--- src/rtl/fft_frame_collector.sv ---
// Serial-to-parallel frame collector: writes a serial sample stream into a
// POINTS-entry frame register (natural or bit-reversed order) and presents it in parallel.
module fft_frame_collector #(
    parameter int unsigned DATA_WIDTH = 8,
    parameter int unsigned POINTS     = 16,
    parameter int unsigned BIT_REV    = 0
) (
    input  logic                      clk,
    input  logic                      rst_n,
    input  logic                      s_valid,
    output logic                      s_ready,
    input  logic [DATA_WIDTH-1:0]     s_data,
    input  logic                      s_last,
    output logic                      m_valid,
    input  logic                      m_ready,
    output logic [DATA_WIDTH-1:0]     m_data [POINTS],
    output logic [$clog2(POINTS):0]   fill_cnt,
    output logic                      frame_err
);

    localparam int unsigned AW = $clog2(POINTS);
    localparam int unsigned CW = AW + 1;

    typedef enum logic [1:0] {
        IDLE = 2'd0,
        FILL = 2'd1,
        HOLD = 2'd2
    } state_t;

    state_t                  state_q, state_d;
    logic [CW-1:0]           fill_q, fill_d;
    logic                    s_ready_q, s_ready_d;
    logic                    m_valid_q, m_valid_d;
    logic                    err_q, err_d;
    logic                    wr_en;
    logic [AW-1:0]           wr_addr;
    logic [DATA_WIDTH-1:0]   mem_q [POINTS];

    function automatic logic [AW-1:0] bitrev(input logic [AW-1:0] a);
        logic [AW-1:0] r;
        for (int i = 0; i < int'(AW); i++) begin
            r[i] = a[AW-1-i];
        end
        return r;
    endfunction

    // Frame slot addressed by the running beat index
    always_comb begin
        wr_addr = fill_q[AW-1:0];
        if (BIT_REV != 0) begin
            wr_addr = bitrev(fill_q[AW-1:0]);
        end
    end

    always_comb begin
        state_d = state_q;
        fill_d  = fill_q;
        err_d   = 1'b0;
        wr_en   = 1'b0;
        unique case (state_q)
            IDLE: state_d = FILL;
            FILL: begin
                if (s_valid && s_ready_q) begin
                    wr_en = 1'b1;
                    if (fill_q == CW'(POINTS - 1)) begin
                        state_d = HOLD;
                        fill_d  = CW'(POINTS);
                        err_d   = !s_last;
                    end else if (s_last) begin
                        // Short frame: keep the sample, restart the count, never present it
                        fill_d = '0;
                        err_d  = 1'b1;
                    end else begin
                        fill_d = fill_q + CW'(1);
                    end
                end
            end
            HOLD: begin
                if (m_ready) begin
                    state_d = FILL;
                    fill_d  = '0;
                end
            end
            default: state_d = IDLE;
        endcase
        s_ready_d = (state_d == FILL);
        m_valid_d = (state_d == HOLD);
    end

    always_ff @(posedge clk or negedge rst_n) begin
        if (!rst_n) begin
            state_q   <= IDLE;
            fill_q    <= '0;
            s_ready_q <= 1'b0;
            m_valid_q <= 1'b0;
            err_q     <= 1'b0;
        end else begin
            state_q   <= state_d;
            fill_q    <= fill_d;
            s_ready_q <= s_ready_d;
            m_valid_q <= m_valid_d;
            err_q     <= err_d;
        end
    end

    always_ff @(posedge clk or negedge rst_n) begin
        if (!rst_n) begin
            for (int i = 0; i < int'(POINTS); i++) begin
                mem_q[i] <= '0;
            end
        end else if (wr_en) begin
            mem_q[wr_addr] <= s_data;
        end
    end

    always_comb begin
        for (int i = 0; i < int'(POINTS); i++) begin
            m_data[i] = mem_q[i];
        end
    end

    assign s_ready   = s_ready_q;
    assign m_valid   = m_valid_q;
    assign fill_cnt  = fill_q;
    assign frame_err = err_q;

endmodule

--- config.mk ---
export PLATFORM = ihp-sg13g2
export DESIGN_NAME = fft_frame_collector
export DESIGN_NICKNAME = d
export VERILOG_FILES = /design/src/rtl/fft_frame_collector.sv
export SDC_FILE = /design/constraint.sdc
export NUM_CORES = 1
export LEC_CHECK = 0
export BUFFER_PORTS_ARGS = -buffer_cell sg13g2_buf_2
export CAP_MARGIN = 20
export CORE_ASPECT_RATIO = 0.5
export CORE_MARGIN = 24
export CORE_UTILIZATION = 40
export DETAILED_ROUTE_END_ITERATION = 8
export PLACE_DENSITY = 0.67
export SETUP_SLACK_MARGIN = 0.5
export SLEW_MARGIN = 20
export SYNTH_ARGS = -nofsm -noshare
export SYNTH_HDL_FRONTEND = slang
export SYNTH_SLANG_ARGS = --single-unit
--- constraint.sdc ---
create_clock -name clk -period 1.1 [get_ports clk]
set_input_delay 0.11 -clock clk [delete_from_list [all_inputs] [get_ports clk]]
set_output_delay 0.11 -clock clk [all_outputs]
set_load 0.1 [all_outputs]
==> run metrics, run 1 <==
Port Buffers 148; cell with the most instances after synthesis dfrbpq_1; synthesized area 0.009881 mm2; critical-path maximum fanout 8; Peak VDD IR 64.82 mV; Slew headroom 89.25%; number of H-tree levels 5; total power 31.96 mW; slowest cell on the critical path dfrbpq_2; Diodes inserted 0; share of the synthesized area in the top cell type 67.43%; Avg Cell Area, Syn 29.06 um2; Final Util 85.39%; final max-slew violation count 0; row count 28; All-Layer GR Usage 9.491%; Placed Area 0.01188 mm2; CTS tree done; Tightest Hold Check Type input port to flop; pre-CTS setup slack 0.003379 ns; Metal2 Routed Length 21510 um; violated checks fanout limit, setup timing; Setup CP Type flop to flop; Critical Path Max Stage Delay 0.20 ns; status complete, but fails checks; DR vias 5355; final net count 783; type of origin of the critical path flop; final WL 39000 um; max-fanout violation count 1; I/O pin total 149; Max Cap Viol 0; crit path time final 1.276 ns; Final Cycle Share 116.0%; Final Hold Viols 0; DRT iter0 DRCs 508; Pwr per Cell Area 1591 mW/mm2; TritonCTS buffer count 49; grt total ovfl 0; Initial Util 42.01%; CTS clk-pin slew, worst paths 0.03 ns; worst-path cell chain nand3b_1, buf_4, buf_2, nor3_2, buf_8, mux2_1; routed wl Metal3 15020 um; average wire per standard cell 50.19 um; Tapcell Cnt 0; Final ANT Viol Nets 0; # setup viols final 124; Metal4 WL 2434 um; Synth area leaders dfrbpq_1 (67%), mux2_1 (24%), nor3_2 (1.3%); Die W 270.3 um; DPL Wire Length 17410 um; drt drc 0; synth warn 1; register area share after synthesis 67.43%; synth cell count leaders dfrbpq_1 (136), mux2_1 (128), nand3_1 (13); # fillers 501; Synth Net Count 353; Pleak 579.9 nW; clk sinks 136; DIE HEIGHT 159.1 um; core area 0.02352 mm2; Worst path top cell family by delay buffers and inverters; die area 0.04301 mm2; critical path arrival 1.52 ns; fraction of layout cells with a size suffix above 1 54.57%; Unique masters post-synth 24; Max Clock Skew 0.009274 ns; global-route wire length before repair 44650 um; pin count of the biggest net entering global routing 17; post-route cell area 0.02009 mm2; Top FF cell, synth dfrbpq_1; worst path bufs/invs 3; vias in the first global route 4864; hold_ws 0.03578 ns; Worst-Margin Slew 0.2695 ns; setup ws final -0.1763 ns; synth-to-layout area growth 103.3%; Synth Register Bits 136; fmax 783.5 MHz; Max Root-Sink Buffers 3; CP Data Required Time 1.34 ns; TritonRoute pass-1 iters 4; RSZ-0062 raised after global routing true; vias per cell 6.892; routability congestion estimate 0.5232; CTS Root Cell buf_8; Yosys top cell by area dfrbpq_1; Mapped Cells 340; initial antenna violation count 0; Clock Latency Late Sink 0.38 ns; crit end category flop
layer usage:
layer | vias up | GRT usage, % | part of all wire, %
Metal5 | - | 0 | 0.072
Metal4 | 5 | 0.5176 | 6.2
Metal3 | 312 | 12.49 | 39
Metal2 | 2825 | 26.51 | 55
Metal1 | 2213 | - | -
through the flow:
step | setup TNS, ns | cells
4_1_cts | 0 | 711
5_1_grt | -14.90 | 777
3_5_place_dp | 0 | 543
2_1_floorplan | -19.39 | 340
6_report | -11.85 | 777
3_3_place_gp | -0.001385 | 543
state kept, by name (all words and copies together), names as in the netlist:
register	flops
fill_cnt	5
frame_err	1
m_data	128
m_valid	1
state_q	1
placed cells by master (no fill, tap or decap):
| cell | count |
|---|---|
| dfrbpq_2 | 134 |
| buf_4 | 3 |
| nand2_2 | 2 |
| o21ai_1 | 2 |
| dlygate4sd3_1 | 11 |
| buf_1 | 169 |
| buf_8 | 80 |
| nor3_2 | 9 |
| or2_1 | 1 |
| a21oi_2 | 1 |
| inv_1 | 9 |
| buf_16 | 140 |
| nand4_1 | 4 |
| nand2b_1 | 3 |
| nor2_2 | 2 |
| or3_1 | 2 |
| nand3b_1 | 2 |
| buf_2 | 43 |
| and2_1 | 1 |
| dfrbpq_1 | 2 |
| or4_1 | 2 |
| mux2_1 | 128 |
| nor4_2 | 6 |
| nand2_1 | 1 |
| nor2_1 | 2 |
| nand2b_2 | 4 |
| a22oi_1 | 1 |
| nand3_1 | 13 |
kinds of logic after synthesis:
logic type	Yosys count	synth area share (%)
flops	136	67.43
compound gates	4	0.3852
mux	128	23.50
simple gates	54	6.665
buf+inv	18	2.020
layout make-up:
type | count | area, um2 | share of cell area (%)
Multi-Input combinational cell | 186 | 3054 | 15.20
Inverter | 1 | 5.443 | 0.02710
Clock inverter | 8 | 43.55 | 0.2168
Timing Repair Buffer | 396 | 8566 | 42.65
Sequential cell | 136 | 6906 | 34.38
Clock buffer | 50 | 1511 | 7.525
timing repair:
action                                  4_1_cts  5_1_grt
endpoints found under the setup margin      272      272
setup buffers                                99       66
gates resized for setup                     442      138
pin swaps                                    10        9
hold endpoints to repair                     20        0
hold buffers                                 11        0
path summary, 6_finish.rpt:
path / from / endpoint / slack, ns / depth (start not counted)
setup / recovery: state_q[0]$_DFF_PN0_ / m_data[79]$_DFFE_PN0P_ / -0.18 / 6
hold / removal: s_data[3] / m_data[123]$_DFFE_PN0P_ / 0.04 / 2
setup reg to reg: state_q[0]$_DFF_PN0_ / m_data[79]$_DFFE_PN0P_ / -0.18 / 6
hold reg to reg: m_data[4]$_DFFE_PN0P_ / m_data[4]$_DFFE_PN0P_ / 0.33 / 1
max in group asynchronous: rst_n / m_data[68]$_DFFE_PN0P_ / 0.55 / 3
min in group asynchronous: rst_n / m_data[23]$_DFFE_PN0P_ / 0.22 / 2
power breakdown:
part | total, mW | internal, mW | switching (mW)
sequential | 10.8 | 9.28 | 1.51
clock | 6.40 | 4.34 | 2.06
combinational | 14.8 | 7.21 | 7.56
Note: power is estimated with default switching activity, not from simulation.
==> run 2, diff against run 1 <==
--- a/config.mk
+++ b/config.mk
@@ -10,8 +10,9 @@
 export CORE_ASPECT_RATIO = 0.5
 export CORE_MARGIN = 24
 export CORE_UTILIZATION = 40
+export CTS_BUF_LIST = sg13g2_buf_4 sg13g2_buf_8 sg13g2_buf_16
 export DETAILED_ROUTE_END_ITERATION = 8
-export PLACE_DENSITY = 0.67
+export PLACE_DENSITY = 0.7
 export SETUP_SLACK_MARGIN = 0.5
 export SLEW_MARGIN = 20
 export SYNTH_ARGS = -nofsm -noshare
==> run 2 against run 1 <==
The flow still finishes with violations (fanout limit, setup timing). Die area unchanged. Largest cell class unchanged. Sequential cell count unchanged. Critical path type unchanged. Largest power group unchanged. Via count increased by 1.7%. Worst hold slack worse by 0.030 ns. Sequential power about the same. Total power increased by 1.3%.
==> run metrics, run 2 (synthesis gave the netlist of run 1 again) <==
Die W 270.3 um (unchanged); total power 32.37 mW (+1.3%); Peak VDD IR 50.18 mV (-23%); Initial Util 42.01% (unchanged); status complete, but fails checks; row count 28 (unchanged); commonest non-fill, non-tap cell in the layout buf_1; DR vias 5444 (+1.7%); fmax 823.6 MHz (+5.1%); max-fanout violation count 1 (unchanged); Max Root-Sink Buffers 3 (unchanged); Setup CP Type flop to flop; DIE HEIGHT 159.1 um (unchanged); fraction of layout cells with a size suffix above 1 51.79% (-2.8 points); Port Buffers 148 (unchanged); critical-path maximum fanout 8 (unchanged); Slew headroom 88.30% (-0.95 points); pin count of the biggest net entering global routing 17 (unchanged); routability congestion estimate 0.5067 (-3.2%); vias in the first global route 5121 (+5.3%); Pleak 578.3 nW (-0.29%); Final Hold Viols 0 (unchanged); Tightest Hold Check Type input port to flop; global-route wire length before repair 48370 um (+8.3%); setup ws final -0.1141 ns (+0.06220 ns); clk sinks 136 (unchanged); DRT iter0 DRCs 466 (-8.3%); final max-slew violation count 0 (unchanged); TritonRoute pass-1 iters 4 (unchanged); DPL Wire Length 17120 um (-1.7%); Post-Layout Cell Count 780 (+0.39%); All-Layer GR Usage 10.37% (+0.87 points); initial antenna violation count 0 (unchanged); number of H-tree levels 5 (unchanged); footprint of the multi-input gates 0.003039 mm2 (-0.48%); Diodes inserted 0 (unchanged); TritonCTS buffer count 49 (unchanged); critical path arrival 1.46 ns (-0.06 ns); average wire per standard cell 52.18 um (+4.0%); Pwr per Cell Area 1610 mW/mm2 (+1.2%); # setup viols final 123 (-0.81%); final net count 786 (+0.38%); type of origin of the critical path flop; Max Cap Viol 0 (unchanged); RSZ-0062 raised after global routing true; grt total ovfl 0 (unchanged); vias per cell 6.979 (+1.3%); CP Data Required Time 1.35 ns (about the same); drt drc 0 (unchanged); crit path time final 1.214 ns (-0.06220 ns); violated checks fanout limit, setup timing; # fillers 495 (-1.2%); Tapcell Cnt 0 (unchanged); Final Cycle Share 110.4% (-5.7 points); max reg flops 128 (unchanged); final WL 40700 um (+4.4%); CTS Root Cell buf_8; placed cell count 542 (-0.18%); Clock Latency Late Sink 0.38 ns (about the same); sequential cell area 0.006906 mm2 (unchanged); most frequent cells in the layout buf_1 (187), buf_16 (146), dfrbpq_2 (134), mux2_1 (128), buf_8 (67); CTS clk-pin slew, worst paths 0.03 ns (about the same); Final ANT Viol Nets 0 (unchanged); CTS tree done; Max Clock Skew 0.01269 ns (+0.003419 ns); I/O pin total 149 (unchanged); core area 0.02352 mm2 (unchanged); crit end category flop; Worst-Margin Slew 0.2933 ns (+0.02376 ns); die area 0.04301 mm2 (unchanged); synth-to-layout area growth 103.5% (about the same)
[run 2: through the flow]
stage | utilization (%) | hold slack, ns | worst slack (ns) | TNS (ns) | area [um2]
3_3_place_gp | 50.47 | 0.2875 | -0.002483 | -0.005422 | 11870
2_1_floorplan | - | 0.1921 | -0.2284 | -19.39 | 9957
6_report | 85.47 | 0.005789 | -0.1141 | -6.486 | 20100
4_1_cts | 80.71 | 0.002147 | 0.05613 | 0 | 18980
5_1_grt | 85.47 | -0.005515 | -0.1595 | -10.09 | 20100
3_5_place_dp | 50.47 | 0.2990 | -0.02636 | -0.3835 | 11870
[run 2: final timing paths]
path / startpoint / to / slack [ns] / depth (start not counted)
max in group asynchronous: rst_n / m_data[56]$_DFFE_PN0P_ / 0.54 / 3
worst max-delay path: state_q[0]$_DFF_PN0_ / m_data[89]$_DFFE_PN0P_ / -0.11 / 6
worst min register to register: m_data[120]$_DFFE_PN0P_ / m_data[120]$_DFFE_PN0P_ / 0.33 / 1
worst max register to register: state_q[0]$_DFF_PN0_ / m_data[89]$_DFFE_PN0P_ / -0.11 / 6
worst min-delay path: s_data[2] / m_data[90]$_DFFE_PN0P_ / 0.006 / 2
min in group asynchronous: rst_n / m_data[44]$_DFFE_PN0P_ / 0.16 / 2
[run 2: repair_timing]
action,CTS,global route
resized for setup,521,45
setup buffers,110,58
pin swaps,10,10
hold endpoints to repair,15,0
hold buffers,12,0
endpoints found under the setup margin,272,272
[run 2: layout make-up]
type | instances | share of cell area (%)
Sequential cell | 136 | 34.35
Clock inverter | 9 | 0.2437
Clock buffer | 49 | 7.482
Timing Repair Buffer | 399 | 42.78
Multi-Input combinational cell | 186 | 15.12
Inverter | 1 | 0.02708
[run 2: critical path, stage by stage (launching register included)]
cell and delay [ns]:
dfrbpq_2 0.20, nand3b_1 0.15, buf_1 0.11, buf_2 0.10, nor4_2 0.20, buf_8 0.15
mux2_1 0.18
[run 2: per-layer routing]
metal | GRT usage (%) | routed length [um] | vias up
Metal1 | - | - | 2215
Metal2 | 28.91 | 22700 | 2851
Metal5 | 0 | 34 | -
Metal4 | 0.4778 | 3035 | 7
Metal3 | 13.74 | 14930 | 371
[run 2: power by group]
| part | total, mW | internal [mW] | switching [mW] |
|---|---|---|---|
| logic | 15.1 | 7.39 | 7.70 |
| clock network | 6.46 | 4.34 | 2.12 |
| registers | 10.8 | 9.28 | 1.54 |
| total | 32.4 | 21.0 | 11.4 |
